Note: the PDK is modified. The flow below ran on ASAP7 with modified .lib files, in which the cells' delays, pin capacitances and power were randomly rescaled. The results are therefore not those of the original ASAP7. The other PDK files (.lef, .gds, wire RC) are unchanged.

--- src/rtl/memory_reader_pipelined_if.sv ---
// Request, response and memory-port bundle for memory_reader_pipelined.
// slave is the reader side, master is the requester/memory side.
interface memory_reader_pipelined_if #(
  parameter int ADDR_W = 32,
  parameter int DATA_W = 32
);
  logic              s_valid_i;
  logic              s_ready_o;
  logic [ADDR_W-1:0] s_addr_i;
  logic              s_last_i;
  logic              m_valid_o;
  logic              m_ready_i;
  logic [ADDR_W-1:0] m_addr_o;
  logic [DATA_W-1:0] m_data_o;
  logic              m_last_o;
  logic              mem_enable_o;
  logic [ADDR_W-1:0] mem_addr_o;
  logic [DATA_W-1:0] mem_data_i;

  modport slave (
    input  s_valid_i, s_addr_i, s_last_i,
    input  m_ready_i, mem_data_i,
    output s_ready_o, m_valid_o, m_addr_o,
    output m_data_o, m_last_o,
    output mem_enable_o, mem_addr_o
  );

  modport master (
    output s_valid_i, s_addr_i, s_last_i,
    output m_ready_i, mem_data_i,
    input  s_ready_o, m_valid_o, m_addr_o,
    input  m_data_o, m_last_o,
    input  mem_enable_o, mem_addr_o
  );
endinterface

--- src/rtl/memory_reader_pipelined.sv ---
// Pipelined memory reader: fixed-latency reads land in an output FIFO.
// Occupancy counts in-flight reads too, so the FIFO can never overflow.
module memory_reader_pipelined #(
  parameter int ADDR_W      = 32,
  parameter int DATA_W      = 32,
  parameter int MEM_LATENCY = 1,
  parameter int FIFO_DEPTH  = 4,
  localparam int PW = $clog2(FIFO_DEPTH),
  localparam int LW = PW + 1
) (
  input  logic                      clk_i,
  input  logic                      rst_ni,
  memory_reader_pipelined_if.slave  bus,
  output logic                      done_o,
  output logic [LW-1:0]             level_o
);

  logic              s_xfer;
  logic              m_xfer;
  logic [LW-1:0]     occ;
  logic [LW-1:0]     cnt;
  logic [PW-1:0]     wp;
  logic [PW-1:0]     rp;
  logic              we;

  logic [MEM_LATENCY-1:0] pv;
  logic [MEM_LATENCY-1:0] pl;
  logic [ADDR_W-1:0]      pa [MEM_LATENCY];

  logic [ADDR_W-1:0]     fa [FIFO_DEPTH];
  logic [DATA_W-1:0]     fd [FIFO_DEPTH];
  logic [FIFO_DEPTH-1:0] fl;

  assign m_xfer = bus.m_valid_o & bus.m_ready_i;
  assign s_xfer = bus.s_valid_i & bus.s_ready_o;
  assign we     = pv[MEM_LATENCY-1];

  assign bus.s_ready_o =
    rst_ni & ((occ < LW'(FIFO_DEPTH)) | m_xfer);
  assign bus.mem_enable_o = s_xfer;
  assign bus.mem_addr_o   = bus.s_addr_i;

  assign bus.m_valid_o = (cnt != '0);
  assign bus.m_addr_o  = bus.m_valid_o ? fa[rp] : '0;
  assign bus.m_data_o  = bus.m_valid_o ? fd[rp] : '0;
  assign bus.m_last_o  = bus.m_valid_o & fl[rp];
  assign done_o        = m_xfer & bus.m_last_o;
  assign level_o       = occ;

  // Tag shift register tracking reads until memory data is valid.
  always_ff @(posedge clk_i or negedge rst_ni) begin
    if (!rst_ni) begin
      pv <= '0;
      pl <= '0;
      for (int i = 0; i < MEM_LATENCY; i++)
        pa[i] <= '0;
    end else begin
      pv[0] <= s_xfer;
      pl[0] <= bus.s_last_i;
      pa[0] <= bus.s_addr_i;
      for (int i = 1; i < MEM_LATENCY; i++) begin
        pv[i] <= pv[i-1];
        pl[i] <= pl[i-1];
        pa[i] <= pa[i-1];
      end
    end
  end

  // FIFO storage; contents are only visible while count is non-zero.
  always_ff @(posedge clk_i) begin
    if (we) begin
      fa[wp] <= pa[MEM_LATENCY-1];
      fl[wp] <= pl[MEM_LATENCY-1];
      fd[wp] <= bus.mem_data_i;
    end
  end

  // Pointers, FIFO count and total occupancy.
  always_ff @(posedge clk_i or negedge rst_ni) begin
    if (!rst_ni) begin
      wp  <= '0;
      rp  <= '0;
      cnt <= '0;
      occ <= '0;
    end else begin
      if (we)
        wp <= wp + PW'(1);
      if (m_xfer)
        rp <= rp + PW'(1);
      unique case ({we, m_xfer})
        2'b10:   cnt <= cnt + LW'(1);
        2'b01:   cnt <= cnt - LW'(1);
        default: cnt <= cnt;
      endcase
      unique case ({s_xfer, m_xfer})
        2'b10:   occ <= occ + LW'(1);
        2'b01:   occ <= occ - LW'(1);
        default: occ <= occ;
      endcase
    end
  end

endmodule

--- src/flat_wrapper.sv ---
// flat-port wrapper written by rule: the top's interface ports become plain ports
module memory_reader_pipelined_flat 
#(
  parameter int ADDR_W      = 32,
  parameter int DATA_W      = 32,
  parameter int MEM_LATENCY = 1,
  parameter int FIFO_DEPTH  = 4,
  localparam int PW = $clog2(FIFO_DEPTH),
  localparam int LW = PW + 1
)
  (clk_i, rst_ni, done_o, level_o, bus_s_valid_i, bus_s_addr_i, bus_s_last_i, bus_m_ready_i, bus_mem_data_i, bus_s_ready_o, bus_m_valid_o, bus_m_addr_o, bus_m_data_o, bus_m_last_o, bus_mem_enable_o, bus_mem_addr_o);
  memory_reader_pipelined_if #(.ADDR_W(ADDR_W), .DATA_W(DATA_W)) bus_i ();
  input  logic clk_i;
  input  logic rst_ni;
  output logic done_o;
  output logic [LW-1:0] level_o;
  input wire logic [$bits(bus_i.s_valid_i)-1:0] bus_s_valid_i;
  input wire logic [$bits(bus_i.s_addr_i)-1:0] bus_s_addr_i;
  input wire logic [$bits(bus_i.s_last_i)-1:0] bus_s_last_i;
  input wire logic [$bits(bus_i.m_ready_i)-1:0] bus_m_ready_i;
  input wire logic [$bits(bus_i.mem_data_i)-1:0] bus_mem_data_i;
  output wire logic [$bits(bus_i.s_ready_o)-1:0] bus_s_ready_o;
  output wire logic [$bits(bus_i.m_valid_o)-1:0] bus_m_valid_o;
  output wire logic [$bits(bus_i.m_addr_o)-1:0] bus_m_addr_o;
  output wire logic [$bits(bus_i.m_data_o)-1:0] bus_m_data_o;
  output wire logic [$bits(bus_i.m_last_o)-1:0] bus_m_last_o;
  output wire logic [$bits(bus_i.mem_enable_o)-1:0] bus_mem_enable_o;
  output wire logic [$bits(bus_i.mem_addr_o)-1:0] bus_mem_addr_o;
  assign bus_i.s_valid_i = bus_s_valid_i;
  assign bus_i.s_addr_i = bus_s_addr_i;
  assign bus_i.s_last_i = bus_s_last_i;
  assign bus_i.m_ready_i = bus_m_ready_i;
  assign bus_i.mem_data_i = bus_mem_data_i;
  assign bus_s_ready_o = bus_i.s_ready_o;
  assign bus_m_valid_o = bus_i.m_valid_o;
  assign bus_m_addr_o = bus_i.m_addr_o;
  assign bus_m_data_o = bus_i.m_data_o;
  assign bus_m_last_o = bus_i.m_last_o;
  assign bus_mem_enable_o = bus_i.mem_enable_o;
  assign bus_mem_addr_o = bus_i.mem_addr_o;
  memory_reader_pipelined #(.ADDR_W(ADDR_W), .DATA_W(DATA_W), .MEM_LATENCY(MEM_LATENCY), .FIFO_DEPTH(FIFO_DEPTH)) u_core (.clk_i(clk_i), .rst_ni(rst_ni), .bus(bus_i), .done_o(done_o), .level_o(level_o));
endmodule
--- config.mk ---
export PLATFORM = asap7
export DESIGN_NAME = memory_reader_pipelined_flat
export DESIGN_NICKNAME = d
export VERILOG_FILES = /design/src/rtl/memory_reader_pipelined_if.sv /design/src/rtl/memory_reader_pipelined.sv /design/src/flat_wrapper.sv
export SDC_FILE = /design/constraint.sdc
export NUM_CORES = 1
export LEC_CHECK = 0
export ABC_CLOCK_PERIOD_IN_PS = 190
export BC_NLDM_LIB_FILES = /design/modified/asap7sc7p5t_AO_RVT_FF_nldm_211120.lib /design/modified/asap7sc7p5t_INVBUF_RVT_FF_nldm_220122.lib /design/modified/asap7sc7p5t_OA_RVT_FF_nldm_211120.lib /design/modified/asap7sc7p5t_SIMPLE_RVT_FF_nldm_211120.lib /design/modified/asap7sc7p5t_SEQ_RVT_FF_nldm_220123.lib
export BUFFER_PORTS_ARGS = -buffer_cell BUFx2_ASAP7_75t_R
export CELL_PAD_IN_SITES_DETAIL_PLACEMENT = 2
export CELL_PAD_IN_SITES_GLOBAL_PLACEMENT = 2
export CORE_ASPECT_RATIO = 0.75
export CORE_MARGIN = 2
export CORE_UTILIZATION = 39
export CORNER = BC
export DETAILED_ROUTE_END_ITERATION = 10
export GPL_TIMING_DRIVEN = 0
export PLACE_DENSITY_LB_ADDON = 0.3
export SLEW_MARGIN = 25
export SYNTH_ARGS = -nofsm -noshare
export SYNTH_HDL_FRONTEND = slang
export SYNTH_SLANG_ARGS = --single-unit
--- constraint.sdc ---
# times in ps, capacitances in fF
create_clock -name clk_i -period 190 [get_ports clk_i]
set_input_delay 38 -clock clk_i [delete_from_list [all_inputs] [get_ports clk_i]]
set_output_delay 38 -clock clk_i [all_outputs]
set_load 0.5 [all_outputs]
--- asap7_excerpts/config.mk ---
# Some lines of asap7/config.mk
# The design's config.mk overrides what is set with ?=.
export DONT_USE_CELLS          = *x1p*_ASAP7* *xp*_ASAP7*
export DONT_USE_CELLS          += SDF* ICG*
export MIN_ROUTING_LAYER       ?= M2
export MIN_CLK_ROUTING_LAYER   ?= M4
export MAX_ROUTING_LAYER       ?= M7
--- asap7_excerpts/tech.lef ---
# Some lines of asap7/lef/asap7_tech_1x_201209.lef
LAYER M1
  TYPE ROUTING ;
  DIRECTION VERTICAL ;
  PITCH 0.036 ;
  WIDTH 0.018 ;
END M1
LAYER M2
  TYPE ROUTING ;
  DIRECTION HORIZONTAL ;
  WIDTH 0.018 ;
  PITCH 0.045 0.036 ;
END M2
LAYER M3
  TYPE ROUTING ;
  DIRECTION VERTICAL ;
  PITCH 0.036 ;
  WIDTH 0.018 ;
END M3
LAYER M4
  TYPE ROUTING ;
  DIRECTION HORIZONTAL ;
  PITCH 0.048 ;
  WIDTH 0.024 ;
END M4
LAYER M5
  TYPE ROUTING ;
  DIRECTION VERTICAL ;
  PITCH 0.048 ;
  WIDTH 0.024 ;
END M5
LAYER M6
  TYPE ROUTING ;
  DIRECTION HORIZONTAL ;
  PITCH 0.064 ;
  WIDTH 0.032 ;
END M6
LAYER M7
  TYPE ROUTING ;
  DIRECTION VERTICAL ;
  PITCH 0.064 ;
  WIDTH 0.032 ;
  TYPE ROUTING ;
  DIRECTION VERTICAL ;
END M7
# Some lines of asap7/lef/asap7sc7p5t_28_R_1x_220121a.lef
SITE asap7sc7p5t
  CLASS CORE ;
  SIZE 0.054 BY 0.270 ;
END asap7sc7p5t
--- asap7_excerpts/setRC.tcl ---
# Some lines of asap7/setRC.tcl
# kohm/um and fF/um, for estimates until the routed wires are extracted.
set_layer_rc -layer M2 -resistance 4.62311E-02 -capacitance 1.84542E-01
set_layer_rc -layer M3 -resistance 3.63251E-02 -capacitance 1.53955E-01
set_layer_rc -layer M4 -resistance 2.03083E-02 -capacitance 1.89434E-01
set_layer_rc -layer M5 -resistance 1.93005E-02 -capacitance 1.71593E-01
set_layer_rc -layer M6 -resistance 1.18619E-02 -capacitance 1.76146E-01
set_layer_rc -layer M7 -resistance 1.25311E-02 -capacitance 1.47030E-01
set_wire_rc -signal -resistance 3.23151E-02 -capacitance 1.73323E-01
set_wire_rc -clock -resistance 5.13971E-02 -capacitance 1.44549E-01
--- asap7_excerpts/modified/cells.lib ---
/* modified .lib: these are not the original PDK's values */
/* An excerpt, not the whole library; the values are the modified ones that the flow read. Cells:
   for some kinds of gate, the type with the most total area after synthesis of the first run. It
   also covers part of the worst setup path after synthesis of the first run. Some of that path's
   arcs have their delay table, with only the index points near the path's slews and loads. Where
   several tables fit an arc's edges, the slowest sets its delay; tables that set no delay on this
   path are left out. The other tables are samples, cut to their first index points. Units and
   nominal conditions, the same in each file, are given once. Everything else is left out. */
/* /design/modified/asap7sc7p5t_AO_RVT_FF_nldm_211120.lib (modified) */
library (asap7sc7p5t_AO_RVT_FF_nldm_211120) {
  delay_model : table_lookup;
  capacitive_load_unit (1,ff);
  leakage_power_unit : "1pW";
  time_unit : "1ps";
  voltage_unit : "1V";
  input_threshold_pct_fall : 50;
  input_threshold_pct_rise : 50;
  nom_voltage : 0.77;
  output_threshold_pct_fall : 50;
  output_threshold_pct_rise : 50;
  slew_lower_threshold_pct_fall : 10;
  slew_lower_threshold_pct_rise : 10;
  slew_upper_threshold_pct_fall : 90;
  slew_upper_threshold_pct_rise : 90;
  lu_table_template (delay_template_7x7_x1) {
    variable_1 : input_net_transition;
    variable_2 : total_output_net_capacitance;
  }
  cell (AO21x1_ASAP7_75t_R) {
    area : 0.08748;
    leakage_power () {
      value : 46.7486;
    }
    pin (Y) {
      direction : output;
      function : "(A1 * A2) + (B)";
    }
    pin (A1) {
      direction : input;
      capacitance : 0.514607;
      rise_capacitance : 0.514607;
      fall_capacitance : 0.507626;
    }
    pin (A2) {
      direction : input;
      capacitance : 0.526364;
      rise_capacitance : 0.526364;
      fall_capacitance : 0.526221;
    }
    pin (B) {
      direction : input;
      capacitance : 0.526604;
      rise_capacitance : 0.520259;
      fall_capacitance : 0.526604;
    }
  }
  cell (AOI21x1_ASAP7_75t_R) {
    area : 0.11664;
    pin (Y) {
      direction : output;
      function : "(!A1 * !B) + (!A2 * !B)";
      timing () {
        related_pin : "B";
        timing_sense : negative_unate;
        timing_type : combinational;
        when : "(A1 * !A2)";
        cell_rise (delay_template_7x7_x1) {
          index_1 ("5, 10");
          index_2 ("0.36, 0.72");
          values ( \
            "5.52908, 6.36237", \
            "6.76203, 7.59746" \
          );
        }
      }
    }
    pin (A1) {
      direction : input;
      capacitance : 1.02903;
      rise_capacitance : 1.01532;
      fall_capacitance : 1.02903;
    }
    pin (A2) {
      direction : input;
      capacitance : 0.904509;
      rise_capacitance : 0.903737;
      fall_capacitance : 0.904509;
    }
    pin (B) {
      direction : input;
      capacitance : 1.03054;
      rise_capacitance : 1.03054;
      fall_capacitance : 1.02848;
    }
  }
}
/* /design/modified/asap7sc7p5t_INVBUF_RVT_FF_nldm_220122.lib (modified) */
library (asap7sc7p5t_INVBUF_RVT_FF_nldm_211120) {
  lu_table_template (delay_template_7x7_x1) {
    variable_1 : input_net_transition;
    variable_2 : total_output_net_capacitance;
  }
  cell (BUFx2_ASAP7_75t_R) {
    area : 0.0729;
    leakage_power () {
      value : 66.1037;
    }
    pin (Y) {
      direction : output;
      function : "A";
      timing () {
        related_pin : "A";
        timing_sense : positive_unate;
        timing_type : combinational;
        cell_rise (delay_template_7x7_x1) {
          index_1 ("5, 10, 20");
          index_2 ("1.44, 2.88");
          values ( \
            "8.72644, 10.2991", \
            "9.775, 11.3437", \
            "11.6332, 13.1921" \
          );
        }
      }
    }
    pin (A) {
      direction : input;
      capacitance : 0.421241;
      rise_capacitance : 0.421241;
      fall_capacitance : 0.420995;
    }
  }
  cell (INVx1_ASAP7_75t_R) {
    area : 0.04374;
    leakage_power () {
      value : 23.4837;
    }
    pin (Y) {
      direction : output;
      function : "!A";
      timing () {
        related_pin : "A";
        timing_sense : negative_unate;
        timing_type : combinational;
        cell_fall (delay_template_7x7_x1) {
          index_1 ("5, 10");
          index_2 ("0.72, 1.44");
          values ( \
            "4.36501, 5.93227", \
            "5.4967, 7.38114" \
          );
        }
      }
    }
    pin (A) {
      direction : input;
      capacitance : 0.615344;
      rise_capacitance : 0.61531;
      fall_capacitance : 0.615344;
    }
  }
}
/* /design/modified/asap7sc7p5t_OA_RVT_FF_nldm_211120.lib (modified) */
library (asap7sc7p5t_OA_RVT_FF_nldm_211120) {
  lu_table_template (delay_template_7x7_x1) {
    variable_1 : input_net_transition;
    variable_2 : total_output_net_capacitance;
  }
  power_lut_template (power_template_7x7_x1) {
    variable_1 : input_transition_time;
    variable_2 : total_output_net_capacitance;
  }
  cell (OA211x2_ASAP7_75t_R) {
    area : 0.11664;
    leakage_power () {
      value : 119.758;
    }
    pin (Y) {
      direction : output;
      function : "(A1 * B * C) + (A2 * B * C)";
      timing () {
        related_pin : "B";
        timing_sense : positive_unate;
        timing_type : combinational;
        when : "(A1 * A2 * C)";
        cell_fall (delay_template_7x7_x1) {
          index_1 ("5, 10");
          index_2 ("1.44, 2.88");
          values ( \
            "20.4567, 22.7598", \
            "21.7236, 24.0241" \
          );
        }
      }
      internal_power () {
        related_pin : "C";
        when : "(!A1 * A2 * B)";
        rise_power (power_template_7x7_x1) {
          index_1 ("5, 10");
          index_2 ("1.44, 2.88");
          values ( \
            "0.35555, 0.364845", \
            "0.352253, 0.361233" \
          );
        }
      }
    }
    pin (A1) {
      direction : input;
      capacitance : 0.557401;
      rise_capacitance : 0.552738;
      fall_capacitance : 0.557401;
    }
    pin (A2) {
      direction : input;
      capacitance : 0.587532;
      rise_capacitance : 0.587169;
      fall_capacitance : 0.587532;
    }
    pin (B) {
      direction : input;
      capacitance : 0.450128;
      rise_capacitance : 0.450128;
      fall_capacitance : 0.4432;
    }
    pin (C) {
      direction : input;
      capacitance : 0.460679;
      rise_capacitance : 0.460679;
      fall_capacitance : 0.452316;
    }
  }
}
/* /design/modified/asap7sc7p5t_SIMPLE_RVT_FF_nldm_211120.lib (modified) */
library (asap7sc7p5t_SIMPLE_RVT_FF_nldm_250407) {
  lu_table_template (delay_template_7x7) {
    variable_1 : input_net_transition;
    variable_2 : total_output_net_capacitance;
  }
  power_lut_template (power_template_7x7) {
    variable_1 : input_transition_time;
    variable_2 : total_output_net_capacitance;
  }
  cell (AND2x2_ASAP7_75t_R) {
    area : 0.08748;
    cell_leakage_power : 47.5225;
    leakage_power () {
      value : 47.5225;
    }
    pin (Y) {
      direction : output;
      function : "(A * B)";
    }
    pin (A) {
      direction : input;
      capacitance : 0.458077;
      rise_capacitance : 0.458077;
      fall_capacitance : 0.448931;
    }
    pin (B) {
      direction : input;
      capacitance : 0.467379;
      rise_capacitance : 0.466673;
      fall_capacitance : 0.467379;
    }
  }
  cell (AND3x1_ASAP7_75t_R) {
    area : 0.08748;
    pin (Y) {
      direction : output;
      function : "(A * B * C)";
      timing () {
        related_pin : "B";
        timing_sense : positive_unate;
        timing_type : combinational;
        cell_rise (delay_template_7x7) {
          index_1 ("10, 20");
          index_2 ("0.72, 1.44, 2.88");
          values ( \
            "11.6943, 13.4083, 16.3475", \
            "12.9223, 14.6459, 17.591" \
          );
        }
      }
    }
    pin (A) {
      direction : input;
      capacitance : 0.529191;
      rise_capacitance : 0.528462;
      fall_capacitance : 0.529191;
    }
    pin (B) {
      direction : input;
      capacitance : 0.496082;
      rise_capacitance : 0.496082;
      fall_capacitance : 0.487034;
    }
    pin (C) {
      direction : input;
      capacitance : 0.522788;
      rise_capacitance : 0.522788;
      fall_capacitance : 0.513117;
    }
  }
  cell (FAx1_ASAP7_75t_R) {
    area : 0.20412;
    cell_leakage_power : 111.981;
    leakage_power () {
      value : 111.981;
    }
    pin (CON) {
      direction : output;
      function : "(!A * !B) + (!A * !CI) + (!B * !CI)";
    }
    pin (SN) {
      direction : output;
      function : "(A * B * !CI) + (A * !B * CI) + (!A * B * CI) + (!A * !B * !CI)";
      timing () {
        related_pin : "CI";
        timing_sense : non_unate;
        timing_type : combinational;
        cell_rise (delay_template_7x7) {
          index_1 ("5, 10");
          index_2 ("1.44, 2.88");
          values ( \
            "35.1495, 53.109", \
            "36.6364, 54.6526" \
          );
        }
      }
    }
    pin (A) {
      direction : input;
      capacitance : 1.47116;
      rise_capacitance : 1.47116;
      fall_capacitance : 1.46981;
    }
    pin (B) {
      direction : input;
      capacitance : 1.61423;
      rise_capacitance : 1.61187;
      fall_capacitance : 1.61423;
    }
    pin (CI) {
      direction : input;
      capacitance : 1.18893;
      rise_capacitance : 1.18731;
      fall_capacitance : 1.18893;
    }
  }
  cell (NAND2x1_ASAP7_75t_R) {
    area : 0.08748;
    cell_leakage_power : 48.9253;
    leakage_power () {
      value : 48.9253;
    }
    pin (Y) {
      direction : output;
      function : "(!A) + (!B)";
      timing () {
        related_pin : "A";
        timing_sense : negative_unate;
        timing_type : combinational;
        cell_fall (delay_template_7x7) {
          index_1 ("40, 80");
          index_2 ("0.72, 1.44, 2.88");
          values ( \
            "6.61872, 8.42956, 11.4569", \
            "7.36522, 9.81706, 13.8273" \
          );
        }
      }
      internal_power () {
        related_pin : "B";
        rise_power (power_template_7x7) {
          index_1 ("5, 10");
          index_2 ("0.72, 1.44, 2.88");
          values ( \
            "0.378128, 0.413417, 0.445704", \
            "0.344875, 0.375492, 0.411102" \
          );
        }
      }
    }
    pin (A) {
      direction : input;
      capacitance : 0.852394;
      rise_capacitance : 0.852394;
      fall_capacitance : 0.825795;
    }
    pin (B) {
      direction : input;
      capacitance : 0.853634;
      rise_capacitance : 0.852363;
      fall_capacitance : 0.853634;
    }
  }
  cell (NOR2x1_ASAP7_75t_R) {
    area : 0.08748;
    cell_leakage_power : 43.5793;
    leakage_power () {
      value : 43.5793;
    }
    pin (Y) {
      direction : output;
      function : "(!A * !B)";
      timing () {
        related_pin : "A";
        timing_sense : negative_unate;
        timing_type : combinational;
        cell_rise (delay_template_7x7) {
          index_1 ("5, 10, 20");
          index_2 ("0.72, 1.44, 2.88");
          values ( \
            "6.0407, 7.72253, 11.012", \
            "7.12574, 8.86125, 12.1671", \
            "8.52362, 10.5928, 14.2662" \
          );
        }
      }
    }
    pin (A) {
      direction : input;
      capacitance : 1.13302;
      rise_capacitance : 1.09486;
      fall_capacitance : 1.13302;
    }
    pin (B) {
      direction : input;
      capacitance : 1.14836;
      rise_capacitance : 1.14836;
      fall_capacitance : 1.14632;
    }
  }
  cell (OR3x1_ASAP7_75t_R) {
    area : 0.08748;
    cell_leakage_power : 58.2454;
    leakage_power () {
      value : 58.2454;
    }
    pin (Y) {
      direction : output;
      function : "(A) + (B) + (C)";
      timing () {
        related_pin : "A";
        timing_sense : positive_unate;
        timing_type : combinational;
        cell_rise (delay_template_7x7) {
          index_1 ("5, 10");
          index_2 ("0.72, 1.44, 2.88");
          values ( \
            "7.38929, 8.92891, 11.8147", \
            "8.43023, 9.9718, 12.8631" \
          );
        }
      }
    }
    pin (A) {
      direction : input;
      capacitance : 0.614473;
      rise_capacitance : 0.614473;
      fall_capacitance : 0.613319;
    }
    pin (B) {
      direction : input;
      capacitance : 0.576396;
      rise_capacitance : 0.565372;
      fall_capacitance : 0.576396;
    }
    pin (C) {
      direction : input;
      capacitance : 0.607492;
      rise_capacitance : 0.595173;
      fall_capacitance : 0.607492;
    }
  }
  cell (TIEHIx1_ASAP7_75t_R) {
    area : 0.04374;
    cell_leakage_power : 0.709174;
    leakage_power () {
      value : 0.709174;
    }
    pin (H) {
      direction : output;
      function : "1";
    }
  }
  cell (XNOR2x2_ASAP7_75t_R) {
    area : 0.16038;
    cell_leakage_power : 120.405;
    leakage_power () {
      value : 120.405;
    }
    pin (Y) {
      direction : output;
      function : "(A * B) + (!A * !B)";
      timing () {
        related_pin : "A";
        timing_sense : non_unate;
        timing_type : combinational;
        cell_rise (delay_template_7x7) {
          index_1 ("5, 10, 20");
          index_2 ("1.44, 2.88");
          values ( \
            "15.1368, 16.792", \
            "15.9802, 17.6394", \
            "17.4564, 19.1134" \
          );
        }
      }
    }
    pin (A) {
      direction : input;
      capacitance : 0.887437;
      rise_capacitance : 0.882181;
      fall_capacitance : 0.887437;
    }
    pin (B) {
      direction : input;
      capacitance : 0.831759;
      rise_capacitance : 0.831759;
      fall_capacitance : 0.752938;
    }
  }
}
/* /design/modified/asap7sc7p5t_SEQ_RVT_FF_nldm_220123.lib (modified) */
library (asap7sc7p5t_SEQ_RVT_FF_nldm_220123) {
  lu_table_template (delay_template_7x7) {
    variable_1 : input_net_transition;
    variable_2 : total_output_net_capacitance;
  }
  power_lut_template (passive_power_template_7x1) {
    variable_1 : input_transition_time;
  }
  cell (DFFASRHQNx1_ASAP7_75t_R) {
    area : 0.37908;
    pin (QN) {
      direction : output;
      function : "IQN";
      timing () {
        related_pin : "CLK";
        timing_sense : non_unate;
        timing_type : rising_edge;
        cell_fall (delay_template_7x7) {
          index_1 ("5, 10, 20");
          index_2 ("2.88, 5.76, 11.52");
          values ( \
            "35.535, 42.8563, 54.6635", \
            "36.7038, 44.0229, 55.8297", \
            "38.8353, 46.1548, 57.9595" \
          );
        }
      }
    }
    pin (CLK) {
      direction : input;
      capacitance : 0.422648;
      rise_capacitance : 0.422648;
      fall_capacitance : 0.422485;
    }
    pin (D) {
      direction : input;
      capacitance : 0.52368;
      rise_capacitance : 0.52368;
      fall_capacitance : 0.521229;
    }
    pin (RESETN) {
      direction : input;
      capacitance : 0.674444;
      rise_capacitance : 0.674444;
      fall_capacitance : 0.672255;
    }
    pin (SETN) {
      direction : input;
      capacitance : 0.978146;
      rise_capacitance : 0.976172;
      fall_capacitance : 0.978146;
    }
    ff (IQN,IQNN) {
      clear : "!SETN";
      clocked_on : "CLK";
      next_state : "!D";
      preset : "!RESETN";
    }
  }
  cell (DFFHQNx1_ASAP7_75t_R) {
    area : 0.2916;
    leakage_power () {
      value : 99.4607;
    }
    pin (QN) {
      direction : output;
      function : "IQN";
    }
    pin (CLK) {
      direction : input;
      capacitance : 0.438488;
      rise_capacitance : 0.434657;
      fall_capacitance : 0.438488;
      internal_power () {
        when : "(!D * !QN)";
        fall_power (passive_power_template_7x1) {
          index_1 ("5, 10");
          values ( \
            "1.1387, 1.12951" \
          );
        }
      }
    }
    pin (D) {
      direction : input;
      capacitance : 0.521934;
      rise_capacitance : 0.521934;
      fall_capacitance : 0.520175;
    }
    ff (IQN,IQNN) {
      clocked_on : "CLK";
      next_state : "!D";
    }
  }
}
(results with the modified .lib)
Word-level counts from Yosys, hierarchy flattened
Memories as Yosys holds them, arrays and structs flattened.
Index checks and enable logic that the tools add are counted.
- register bits after elaboration: 48
- RAM bits: 256
- bits of input ports: 69
- output and inout bits: 104
- word-level logic and storage cells: 45
- memories kept: 2
- memory list (name ; words ; bits a word ; read ports ; clocked after Yosys merged registers in ; write ports ; line ; source):
    u_core.fa ; 4 ; 32 ; 1 ; 0 ; 1 ; memory_reader_pipelined.sv:30 ; logic [ADDR_W-1:0] fa [FIFO_DEPTH];
    u_core.fd ; 4 ; 32 ; 1 ; 0 ; 1 ; memory_reader_pipelined.sv:31 ; logic [DATA_W-1:0] fd [FIFO_DEPTH];
- add/sub/neg operators: 6
- $lt $le $gt $ge: 4
- equality and inequality tests: 4
- muxes and demuxes: 11
- bitwise operators: 6
- reductions and logical operators: 4
- operators with widths (kind ; number):
    $mux W32 ; 2
    $pmux W3 S2 ; 2
    $add A3 B1 Y3 const B ; 2
    $lt A2 B3 Y1 const B ; 2
    $sub A3 B1 Y3 const B ; 2
    $and A1 B1 Y1 ; 5
    $add A2 B1 Y2 const B ; 2
    $bwmux W4 ; 1
    $eq A2 B1 Y1 const B ; 2
    $eq A2 B2 Y1 const B ; 2
    $mux W1 ; 4
    $reduce_bool A2 Y1 ; 2
    $lt A3 B3 Y1 const B ; 1
    $reduce_bool A3 Y1 ; 1
    $bmux W1 S2 ; 1
    $demux W1 S2 ; 1
    $ge A2 B1 Y1 const B ; 1
    $logic_and A1 B1 Y1 ; 1
    $or A1 B1 Y1 ; 1

Logic depth before layout (Yosys ltp)
Gate-level depths: netlist of the first run.
- word-level depth: 7
- depth in mapped cells: 8
- depth with buffers taken out: 7

Worst setup path before layout of the first run
No wires, ideal clock.
- path type: register to register
- start point: register u_core.cnt[2]
- end point: register u_core.occ[1] (netlist: u_core.level_o[1])
- library setup time: 11.2 ps
- arrival time: 151.2 ps
- required time: 178.8 ps
- setup slack: 27.6 ps
- cell stages (with the launch flop): 8
- buffers on the path: 0
- period minus slack after synthesis: 162.4 ps
- cells stage by stage: DFFASRHQNx1 > NAND3x2 > AND3x1 > INVx1 > FAx1 > NAND2x1 > OA211x2 > AOI21x1
- cells in the longest elaborated chain, start to end: 7
- elaborated cells on any way between the ends: 9
- those cells by class: eq/ne (2); mux (1); bitwise (4); reduce/logical (2)
- ends and longest elaborated chain (item ; line ; source):
    start, declared ; memory_reader_pipelined.sv:21 ; logic [LW-1:0] cnt;
    start signal, assigned ; memory_reader_pipelined.sv:91 ; 2'b10: cnt <= cnt + LW'(1);
    start signal, assigned ; memory_reader_pipelined.sv:92 ; 2'b01: cnt <= cnt - LW'(1);
    start signal, assigned ; memory_reader_pipelined.sv:93 ; default: cnt <= cnt;
    $reduce_bool A3 Y1 * ; memory_reader_pipelined.sv:43 ; assign bus.m_valid_o = (cnt != '0);
    $and A1 B1 Y1 * ; memory_reader_pipelined.sv:34 ; assign m_xfer = bus.m_valid_o & bus.m_ready_i;
    $or A1 B1 Y1 ; memory_reader_pipelined.sv:39 ; rst_ni & ((occ < LW'(FIFO_DEPTH)) | m_xfer);
    $and A1 B1 Y1 ; memory_reader_pipelined.sv:39 ;
    $and A1 B1 Y1 ; memory_reader_pipelined.sv:35 ; assign s_xfer = bus.s_valid_i & bus.s_ready_o;
    $eq A2 B1 Y1 or $eq A2 B2 Y1 (tied branches) ; memory_reader_pipelined.sv:95 ; unique case ({s_xfer, m_xfer})
    $pmux W3 S2 or $reduce_bool A2 Y1 (tied branches) ; n/a ;
    end signal, assigned ; memory_reader_pipelined.sv:96 ; 2'b10: occ <= occ + LW'(1);
    end signal, assigned ; memory_reader_pipelined.sv:97 ; 2'b01: occ <= occ - LW'(1);
    end, declared ; memory_reader_pipelined.sv:20 ; logic [LW-1:0] occ;
Every way passes the cells marked *; elsewhere a longest branch is shown, timed or not.
A chain may end at the register's enable or synchronous reset.

Final worst setup path of the first run
- start point: register u_core.rp[1]
- end point: output bus_m_addr_o[14]
- cells in the longest elaborated chain, start to end: 2
- ends and longest elaborated chain (item ; line ; source):
    start, declared ; memory_reader_pipelined.sv:23 ; logic [PW-1:0] rp;
    start signal, assigned ; memory_reader_pipelined.sv:89 ; rp <= rp + PW'(1);
    $mem_v2 Z4 W32 ; n/a ;
    $mux W32 ; memory_reader_pipelined.sv:44 ; assign bus.m_addr_o = bus.m_valid_o ? fa[rp] : '0;
    end, declared ; flat_wrapper.sv:24 ; output wire logic [$bits(bus_i.m_addr_o)-1:0] bus_m_addr_o;
Every way passes these cells.

The excerpt's cells in the synthesized netlist of the first run
- instances and area (cell type ; number ; area (um^2)):
    DFFHQNx1 ; 260 ; 75.816
    NAND2x1 ; 202 ; 17.671
    DFFASRHQNx1 ; 44 ; 16.680
    OA211x2 ; 130 ; 15.163
    AND2x2 ; 134 ; 11.722
    AO21x1 ; 112 ; 9.798
    AOI21x1 ; 67 ; 7.815
    BUFx2 ; 103 ; 7.509
    INVx1 ; 135 ; 5.905
    NOR2x1 ; 67 ; 5.861
    AND3x1 ; 11 ; 0.962
    XNOR2x2 ; 5 ; 0.802
    OR3x1 ; 8 ; 0.700
    FAx1 ; 1 ; 0.204
    TIEHIx1 ; 1 ; 0.044
    types not in the excerpt (13) ; 206 ; 21.651
    total ; 1486 ; 198.303

Worst setup path after synthesis of the first run, arc by arc
No wires, ideal clock.
- path type: register to register
- clock arrival at the launching flip-flop: 0.0 ps
- arcs (cell type ; pins ; edge in and out ; input transition (ps) ; fanout ; load (fF) ; cell delay (ps) ; output arrival (ps)):
    DFFASRHQNx1 ; CLK->QN ; rise->fall ; 0.0 ; 4 ; 4.65 ; 38.9 ; 38.9
    NAND3x2 ; C->Y ; fall->rise ; 26.8 ; 6 ; 3.16 ; 15.3 ; 54.2
    AND3x1 ; B->Y ; rise->rise ; 17.2 ; 3 ; 1.73 ; 14.9 ; 69.1
    INVx1 ; A->Y ; rise->fall ; 9.9 ; 1 ; 1.19 ; 6.7 ; 75.8
    FAx1 ; CI->SN ; fall->rise ; 7.9 ; 2 ; 1.95 ; 42.4 ; 118.1
    NAND2x1 ; A->Y ; rise->fall ; 47.8 ; 1 ; 0.44 ; 6.0 ; 124.1
    OA211x2 ; B->Y ; fall->fall ; 7.2 ; 1 ; 1.03 ; 20.4 ; 144.5
    AOI21x1 ; B->Y ; fall->rise ; 8.2 ; 1 ; 0.52 ; 6.7 ; 151.2
- arrival time: 151.2 ps
- required time: 178.8 ps
- setup slack: 27.6 ps

(results with the modified .lib)
==> results.md, run 1 <==
- DR vias/cell: 7.34
- Critical path required time: 152 ps
- Internal: 13,200 µW
- Clock latency on the worst-skew pair: about 42 ps
- Num Clock Sinks: 304
- Synthesized area: 198 µm²
- Outcome: complete, but fails checks
- Clock network power share: 0.118
- CP Class: flip-flop to primary output
- Number of global-route vias before repair: about 14,000
- PortBufs: 171
- Vert. Die Dim: 23.5 µm
- VDD IR max: 15.5 mV
- Via count: 14,500
- Crit path launch type: flip-flop
- CTS tree: built
- Die Wd: roughly 30 µm
- Seq/Total Area, Yosys: 0.466
- Ports: 173
- 1st-iter DRT viols: 333
- FF+latch count, synth: 304
- Power per cell area: 73,300 nW/µm²
- P&R area growth vs syn: 18.2%
- Combinational fraction of design power: 0.450
- Minimum clock period: 198 ps
- Total CTS buffers: 20
- CP max FO: 5
- M4 Routed Length: 508 µm
- Avg WL per Cell: 2.95 µm
- Relative slew margins: 0.640
- Commonest non-fill, non-tap cell in the layout: DFFHQNx1
- Slew Viols, Final: 0
- DR pass1 iterations: 4
- DR DRC count: 0
- Most frequent cells in the layout: DFFHQNx1, BUFx2, NAND2x1
- Synth warnings: 1
- HPWL reported at the end of detailed placement: 4.15 mm
- H-Tree Depth: 1
- Clock transition at the registers of the reported paths: around 8.5 ps
- Fin crit share: 1.04
- CTS Buffer Depth: 3
- Core area: around 500 µm²
- Pre-CTS setup slack: -27.5 ps
- Worst-Margin Slew: 115 ps
- Sequential share of power: 0.432
- Worst setup margin: -8.28 ps
- Synth unique cells: 28
- Antenna-violating nets left: 0
- Final Wtd Congestion: around 0.57
- Number of diodes: 0
- Switch Pwr: ~4000 µW
- WL M2: roughly 2.4 mm
- Layout filler cell count: approximately 3,200
- WP data arrival: 160 ps
- Clk root buf: BUFx8
- Final Skew: 3.35 ps
- RSZ-0062 raised after global routing: yes
- Hold Fails Final Rpt: 0
- Post-Syn Instances: 1,486
- Largest net degree at the start of global routing: 49
- First-pass GRT wire length: around 8.5 mm
- Crit end category: primary output
- Max-cap violations: 0
- Cell Rows: 71
- Die area: 707 µm²
- Failing checks: negative setup slack
- GRT Total Usage: 0.0960
- Total Nets Final: 1,854
- Leak: 0.106 µW
- M3 routed wirelength: between 2 and 3 mm
- Initial core utilization: 0.398
- Worst Hold Class: input port to flip-flop
- Share of cells above drive strength 1: 0.470
- Switch share: 0.233
- Grt ovf: 0
- Syn avg cell area: between 0.1 and 0.15 µm²
- Routed Wire Length: 5.83 mm
- Tot Pwr: 17,200 µW
- Final setup violation count: 65
- Fmax: 5040 MHz
==> state kept, by name (all words and copies together), names as in the netlist <==
| name | flops |
|---|---|
| u_core.pa | 32 |
| u_core.pv | 1 |
| u_core.rp | 2 |
| u_core.wp | 2 |
| u_core.pl | 1 |
| u_core.fl | 4 |
| u_core.level_o | 3 |
| u_core.fd | 128 |
| u_core.cnt | 3 |
| u_core.fa | 128 |
==> layer usage <==
metal  up-vias  share of wire  GRT usage
M7           -              0          0
M6           0        0.00017          0
M5           4          0.031     0.0179
M4         151          0.087     0.0276
M3         713           0.47      0.193
M2        8275           0.41      0.228
M1        5353              -          -
==> through the flow <==
step / instance area (µm²) / std cells / hold WS, ps / setup TNS, ps / utilization
after detailed placement: 218 / 1878 / 26.5 / -27.5 / 0.437
after CTS: 233 / 1969 / 0.0170 / -412 / 0.468
final: 234 / 1976 / 1.85 / -271 / 0.471
after floorplan: 200 / 1529 / 25.2 / 0 / -
after global routing: 234 / 1976 / 0.0306 / -658 / 0.471
after global placement: 218 / 1878 / 26.1 / -25.6 / 0.437
==> power by group through the flow <==
stage / sequential, µW / clock, µW / combinational [µW]
6_report: 7430 / 2030 / 7730
4_1_cts: 7450 / 2040 / 7670
5_1_grt: 7480 / 2100 / 8050
2_1_floorplan: 7450 / 0 / 5620
3_5_place_dp: 7520 / 0 / 7110
3_3_place_gp: 7500 / 0 / 7030
==> Yosys cell counts, drive strengths merged <==
cell type | number | area, µm²
OA21 | 134 | 13.7
FA | 1 | 0.204
DFFHQN | 260 | 75.8
TIEHI | 1 | 0.0437
AOI22 | 1 | 0.146
NAND2 | 202 | 17.7
OR4 | 1 | 0.102
AOI21 | 67 | 7.81
NOR3 | 1 | 0.160
OAI21 | 1 | 0.117
AND2 | 134 | 11.7
OR3 | 8 | 0.700
AO21 | 132 | 11.8
INV | 138 | 6.08
XNOR2 | 5 | 0.802
NOR2 | 67 | 5.86
OA211 | 130 | 15.2
XOR2 | 1 | 0.160
DFFASRHQN | 44 | 16.7
NAND3 | 1 | 0.292
BUF | 146 | 12.3
AND3 | 11 | 0.962
==> worst max-delay path, cell delays in order, from the launching register on <==
cell,delay [ps]
DFFASRHQNx1,38
INVx2,10
BUFx6f,11
BUFx12f,10
OA211x2,22
OA21x2,13
BUFx3,8
==> area by class of cell <==
class / count / area [µm²] / share of cell area
clock inverters: 3 / 0.204 / 0.000871
clock buffers: 33 / 7.55 / 0.0322
inverters: 138 / 6.09 / 0.0260
multi-input cells: 897 / 87.5 / 0.373
flip-flops and latches: 304 / 92.5 / 0.395
plain buffers: 146 / 15.1 / 0.0646
tie cells: 44 / 1.92 / 0.00821
well taps: 178 / 5.19 / 0.0221
repair buffers: 233 / 18.3 / 0.0782
==> cell families after synthesis <==
family / Yosys count / synth area share
compound gates: 465 / 0.246
simple gates: 425 / 0.189
flops: 304 / 0.466
buf+inv: 284 / 0.0926
xor+xnor: 6 / 0.00485
fa+ha+maj: 1 / 0.00103
other cells: 1 / 0.000221
==> repair_timing <==
item	4_1_cts	5_1_grt
setup buffers	5	0
endpoints found under the hold margin	33	6
pin swaps	27	19
gates resized for setup	126	27
hold buffers	48	6
cloned	2	1
endpoints found under the setup margin	67	69
==> final timing paths <==
kind / startpoint / end / slack (ps) / cells past startpoint
setup / recovery: u_core.rp[1] / bus_m_addr_o[14] / -8 / 6
hold / removal: bus_s_addr_i[19] / u_core.pa[19] / 2 / 2
setup reg to reg: u_core.cnt[1] / u_core.level_o[1] / 13 / 9
hold reg to reg: u_core.fa[0][21] / u_core.fa[0][21] / 26 / 1
max in group asynchronous: rst_ni / u_core.rp[1] / 151 / 1
min in group asynchronous: rst_ni / u_core.pa[15] / 11 / 1
No activity file was read; power rests on OpenSTA's default activity.
==> inputs of run 2 (changes only) <==
--- a/config.mk
+++ b/config.mk
@@ -5,14 +5,14 @@
 export SDC_FILE = /design/constraint.sdc
 export NUM_CORES = 1
 export LEC_CHECK = 0
-export ABC_CLOCK_PERIOD_IN_PS = 190
+export ABC_CLOCK_PERIOD_IN_PS = 220
 export BC_NLDM_LIB_FILES = /design/modified/asap7sc7p5t_AO_RVT_FF_nldm_211120.lib /design/modified/asap7sc7p5t_INVBUF_RVT_FF_nldm_220122.lib /design/modified/asap7sc7p5t_OA_RVT_FF_nldm_211120.lib /design/modified/asap7sc7p5t_SIMPLE_RVT_FF_nldm_211120.lib /design/modified/asap7sc7p5t_SEQ_RVT_FF_nldm_220123.lib
 export BUFFER_PORTS_ARGS = -buffer_cell BUFx2_ASAP7_75t_R
-export CELL_PAD_IN_SITES_DETAIL_PLACEMENT = 2
-export CELL_PAD_IN_SITES_GLOBAL_PLACEMENT = 2
+export CELL_PAD_IN_SITES_DETAIL_PLACEMENT = 0
+export CELL_PAD_IN_SITES_GLOBAL_PLACEMENT = 1
 export CORE_ASPECT_RATIO = 0.75
 export CORE_MARGIN = 2
-export CORE_UTILIZATION = 39
+export CORE_UTILIZATION = 40
 export CORNER = BC
 export DETAILED_ROUTE_END_ITERATION = 10
 export GPL_TIMING_DRIVEN = 0
==> constraint.sdc (replaced) <==
# times in ps, capacitances in fF
create_clock -name clk_i -period 220 [get_ports clk_i]
set_input_delay 0 -clock clk_i [delete_from_list [all_inputs] [get_ports clk_i]]
set_output_delay 0 -clock clk_i [all_outputs]
set_load 0.5 [all_outputs]
(results with the modified .lib)
==> results.md, run 2 (same netlist as run 1, synthesis figures left out) <==
- Outcome: completed
- Relative slew margins: 0.528 (-0.112)
- Initial core utilization: 0.409 (+0.0108)
- DR DRC count: 0 (unchanged)
- Avg WL per Cell: 2.39 µm (-19%)
- Crit path launch type: flip-flop
- VDD IR max: 15.1 mV (-2.5%)
- Num Clock Sinks: 304 (unchanged)
- Grt ovf: 0 (unchanged)
- Via count: 15,800 (+8.7%)
- Number of diodes: 0 (unchanged)
- Total CTS buffers: 20 (unchanged)
- Max-cap violations: 0 (unchanged)
- Routed Wire Length: 5.54 mm (-5.0%)
- First-pass GRT wire length: 8.14 mm (-3.9%)
- Post-CTS setup-driven buffer insertion count: 0 (-5)
- CP max FO: 6 (+1)
- Final Skew: 5.04 ps (+1.69 ps)
- CTS tree: built
- Most frequent cells in the layout: BUFx2, DFFHQNx1, NAND2x1
- CP Class: flip-flop to flip-flop
- HPWL reported at the end of detailed placement: 3.73 mm (-10%)
- Largest net degree at the start of global routing: 45 (-8.2%)
- P&R area growth vs syn: 28.4%
- Slew Viols, Final: 0 (unchanged)
- Die area: 692 µm² (-2.1%)
- Die Wd: 29.7 µm (-1.1%)
- WP data arrival: 207 ps (+47 ps)
- Share of cells above drive strength 1: 0.553 (+0.0834)
- Power per cell area: 56,900 nW/µm² (-22%)
- Final Wtd Congestion: 0.578 (+2.3%)
- Worst-Margin Slew: 151 ps (+35.8 ps)
- Leak: 0.113 µW (+6.7%)
- Fmax: roughly 5700 MHz
- Setup TNS: 0 ps (+271 ps)
- Pre-CTS setup slack: 45.1 ps (+72.6 ps)
- Vert. Die Dim: 23.3 µm (-1.0%)
- Cell Rows: 70 (-1.4%)
- Antenna-violating nets left: 0 (unchanged)
- Clock transition at the registers of the reported paths: 10 ps (about the same)
- Worst Hold Class: input port to flip-flop
- Number of global-route vias before repair: 14,200 (+1.1%)
- Minimum clock period: about 180 ps
- Commonest non-fill, non-tap cell in the layout: BUFx2
- Top flop regs: u_core.fa (128), u_core.fd (128), u_core.pa (32)
- Final setup violation count: 0 (-100%)
- Clk root buf: BUFx8
- Fin crit share: 0.801
- Critical path required time: 251 ps (+99 ps)
- 1st-iter DRT viols: 384 (+15%)
- CTS Buffer Depth: 3 (unchanged)
- Ports: 173 (unchanged)
- Crit end category: flip-flop
- Core area: 485 µm² (-2.6%)
- H-Tree Depth: 1 (unchanged)
- DR vias/cell: 6.81 (-7.2%)
- Total Nets Final: 2,195 (+18%)
- RSZ-0062 raised after global routing: no
- DR pass1 iterations: 4 (unchanged)
- PortBufs: 171 (unchanged)
- Clock latency on the worst-skew pair: 43 ps (about the same)
- Worst setup margin: 43.8 ps (+52.1 ps)
- GRT Total Usage: 0.0932 (-0.00279)
- Hold Fails Final Rpt: 0 (unchanged)
-- run 2: final timing paths --
| kind | start | to | slack (ps) | depth (start not counted) |
|---|---|---|---|---|
| setup / recovery | u_core.cnt[2] | u_core.level_o[1] | 44 | 7 |
| hold / removal | bus_s_addr_i[12] | u_core.pa[12] | 0.9 | 7 |
| setup reg to reg | u_core.cnt[2] | u_core.level_o[1] | 44 | 7 |
| hold reg to reg | u_core.fa[2][5] | u_core.fa[2][5] | 26 | 1 |
| max in group asynchronous | rst_ni | u_core.pa[5] | 164 | 6 |
| min in group asynchronous | rst_ni | u_core.level_o[0] | 4 | 6 |
-- run 2: cell type report --
class / instances / area [µm²]
tie: 44 / 1.92
fill: 2660 / 230
sequential: 304 / 92.5
multi-input combinational: 897 / 87.4
clock inverter: 7 / 0.525
tap: 176 / 5.13
clock buffer: 28 / 7.03
inverter: 138 / 6.08
timing repair buffer: 574 / 41.8
buffer: 146 / 12.3
-- run 2: metrics by stage --
step	cells	util	area (µm²)	total power [µW]	hold slack [ps]
global route	2314	0.525	255	14900	0.123
finish	2314	0.525	255	14500	0.856
CTS	2294	0.522	253	14500	-29.5
detailed placement	1876	0.449	218	12600	0.234
global placement	1876	0.449	218	12500	0.203
floorplan	1529	-	200	11300	-12.8
-- run 2: power breakdown --
part           total [µW]  internal (µW)  switching, µW
logic                6390           4150           2240
registers            6400           5900            497
clock network        1720           1050            670
-- run 2: metal layers --
metal / wire [µm] / GRT usage / vias up
M7: 0 / 0 / -
M6: 0 / 0 / 0
M5: 162 / 0.0150 / 0
M4: 491 / 0.0220 / 153
M3: 2560 / 0.187 / 870
M2: 2330 / 0.228 / 8702
M1: - / - / 6034
-- run 2: worst max-delay path, stage by stage (launching register included) --
cell         delay [ps]
DFFASRHQNx1          42
NAND3x2              18
AND3x1               16
INVx1                 7
FAx1                 45
NOR2x1               13
AO21x1               15
AOI21x1               7
-- run 2: repair_timing --
item                                   in CTS  in global routing
resized for setup                           0                  0
endpoints found under the hold margin     214                 12
hold buffers                              383                 20
==> inputs of run 3 (changes only) <==
--- a/config.mk
+++ b/config.mk
@@ -5,7 +5,7 @@
 export SDC_FILE = /design/constraint.sdc
 export NUM_CORES = 1
 export LEC_CHECK = 0
-export ABC_CLOCK_PERIOD_IN_PS = 220
+export ABC_CLOCK_PERIOD_IN_PS = 180
 export BC_NLDM_LIB_FILES = /design/modified/asap7sc7p5t_AO_RVT_FF_nldm_211120.lib /design/modified/asap7sc7p5t_INVBUF_RVT_FF_nldm_220122.lib /design/modified/asap7sc7p5t_OA_RVT_FF_nldm_211120.lib /design/modified/asap7sc7p5t_SIMPLE_RVT_FF_nldm_211120.lib /design/modified/asap7sc7p5t_SEQ_RVT_FF_nldm_220123.lib
 export BUFFER_PORTS_ARGS = -buffer_cell BUFx2_ASAP7_75t_R
 export CELL_PAD_IN_SITES_DETAIL_PLACEMENT = 0
==> constraint.sdc (replaced) <==
# times in ps, capacitances in fF
create_clock -name clk_i -period 180 [get_ports clk_i]
set_input_delay 0 -clock clk_i [delete_from_list [all_inputs] [get_ports clk_i]]
set_output_delay 0 -clock clk_i [all_outputs]
set_load 0.5 [all_outputs]
(results with the modified .lib)
==> results.md, run 3 (same netlist as run 1, synthesis figures left out) <==
- Crit end category: primary output
- Die Wd: 29.7 µm (unchanged)
- Placed cells: 1,876 (unchanged)
- Final setup violation count: 0 (unchanged)
- Ports: 173 (unchanged)
- Clock latency on the worst-skew pair: 43 ps (about the same)
- GRT Total Usage: 0.0932 (unchanged)
- Worst Hold Class: input port to flip-flop
- HPWL reported at the end of detailed placement: 3.73 mm (unchanged)
- Crit path launch type: flip-flop
- Layout filler cell count: 2,664 (+0.15%)
- Vert. Die Dim: 23.3 µm (unchanged)
- Worst hold margin: 1.38 ps (+0.520 ps)
- Leak: 0.113 µW (+0.14%)
- Clock transition at the registers of the reported paths: 11 ps (about the same)
- Most frequent cells in the layout: BUFx2, DFFHQNx1, NAND2x1
- Power per cell area: 69,600 nW/µm² (+22%)
- Critical R2R Launch: u_core.cnt[1]
- WP data arrival: 172 ps (-36 ps)
- Commonest non-fill, non-tap cell in the layout: BUFx2
- Grt ovf: 0 (unchanged)
- Worst-Margin Slew: 158 ps (+6.53 ps)
- DR vias/cell: 6.77 (-0.61%)
- P&R area growth vs syn: 28.5% (about the same)
- First-pass GRT wire length: 8.14 mm (unchanged)
- CTS tree: built
- Slew Viols, Final: 0 (unchanged)
- Critical path endpoint: bus_m_addr_o[21]
- Hold Fails Final Rpt: 0 (unchanged)
- Avg WL per Cell: 2.39 µm (-0.21%)
- 1st-iter DRT viols: 379 (-1.3%)
- Number of diodes: 0 (unchanged)
- Core area: 485 µm² (unchanged)
- PortBufs: 171 (unchanged)
- Non-filler instance count after layout: 2,316 (+0.086%)
- DR pass1 iterations: 4 (unchanged)
- H-Tree Depth: 1 (unchanged)
- Number of global-route vias before repair: 14,200 (unchanged)
- Fin crit share: 0.954
- Top flop regs: u_core.fa (128), u_core.fd (128), u_core.pa (32)
- CP max FO: 10 (+4)
- Reg2reg end: u_core.level_o[1]
- Total Nets Final: 2,197 (+0.091%)
- Relative slew margins: 0.507 (-0.0204)
- Share of cells above drive strength 1: 0.554 (about the same)
- Antenna-violating nets left: 0 (unchanged)
- Initial core utilization: 0.409 (unchanged)
- Final Wtd Congestion: 0.578 (unchanged)
- Via count: 15,700 (-0.53%)
- Multi-input combinational cell area: 87.4 µm² (unchanged)
- Worst setup margin: 8.19 ps (-35.7 ps)
- Cell Rows: 70 (unchanged)
- Final Skew: 5.12 ps (+0.0719 ps)
- Worst Setup SP: u_core.cnt[1]
- Largest net degree at the start of global routing: 45 (unchanged)
- Die area: 692 µm² (unchanged)
- VDD IR max: 18.4 mV (+22%)
- Setup TNS: 0 ps (unchanged)
- CTS Buffer Depth: 3 (unchanged)
- CP Class: flip-flop to primary output
- Hold Crit Start: bus_mem_data_i[18]
- Fmax: 5820 MHz
- Resized cells post-CTS: 0 (unchanged)
- Num Clock Sinks: 304 (unchanged)
- Max-cap violations: 0 (unchanged)
- Finished Core Util: 0.526 (about the same)
- Pre-CTS setup slack: 5.10 ps (-40.0 ps)
- Minimum clock period: approximately 170 ps
- RSZ-0062 raised after global routing: no
- Clk root buf: BUFx8
- Critical path required time: 180 ps (-71 ps)
- Routed Wire Length: 5.54 mm (-0.13%)
- DR DRC count: 0 (unchanged)
- Total CTS buffers: 20 (unchanged)
- Area occupied by registers: 92.5 µm² (unchanged)
- R2R depth: 9 (+2)
- Worst R2R Setup Slack: 13 ps (-30 ps)
- Outcome: completed
[run 3: metrics by stage]
| stage | cell area [µm²] | power, µW |
|---|---|---|
| 2_1_floorplan | 200 | 13800 |
| 3_3_place_gp | 218 | 15300 |
| 3_5_place_dp | 218 | 15400 |
| 4_1_cts | 253 | 17800 |
| 5_1_grt | 255 | 18200 |
| 6_report | 255 | 17700 |
[run 3: how the worst min path moves through the flow]
stage / to / slack [ps] / cells after the start
6_report: u_core.fd[3][18] / 1 / 6
3_5_place_dp: u_core.pa[29] / 0.2 / 1
4_1_cts: u_core.pa[7] / -29 / 3
2_1_floorplan: u_core.cnt[0] / -13 / 0
5_1_grt: u_core.pa[13] / 0.1 / 7
3_3_place_gp: u_core.pa[27] / 0.2 / 1
[run 3: worst max-delay path, stage by stage (launching register included)]
cell         delay (ps)
DFFASRHQNx1          28
BUFx2                14
NAND3x2              13
BUFx3                16
BUFx2                21
OA21x2               17
BUFx2                 9
[run 3: layout make-up]
type	count	area share
Clock buffer	28	0.0276
Sequential cell	304	0.363
Inverter	138	0.0239
Buffer	146	0.0482
Timing Repair Buffer	576	0.165
Clock inverter	7	0.00206
Multi-Input combinational cell	897	0.343
Tap cell	176	0.0201
Tie cell	44	0.00755
[run 3: report_power, final]
part           switching (µW)  internal [µW]
Sequential                606           7220
Clock                     816           1280
Combinational            2740           5090
Total                    4160          13600
[run 3: timing repair]
| item | in CTS | in global routing |
|---|---|---|
| setup endpoints to repair | 0 | 3 |
| hold buffers | 383 | 20 |
| setup buffers | 0 | 2 |
| endpoints found under the hold margin | 214 | 12 |
[run 3: metal layers]
layer  routed length [µm]  vias up  GRT usage
M1                      -     6038          -
M6                      0        0          0
M2                   2320     8597      0.228
M7                      0        -          0
M4                    498      153     0.0220
M5                    163        0     0.0150
M3                   2550      888      0.187
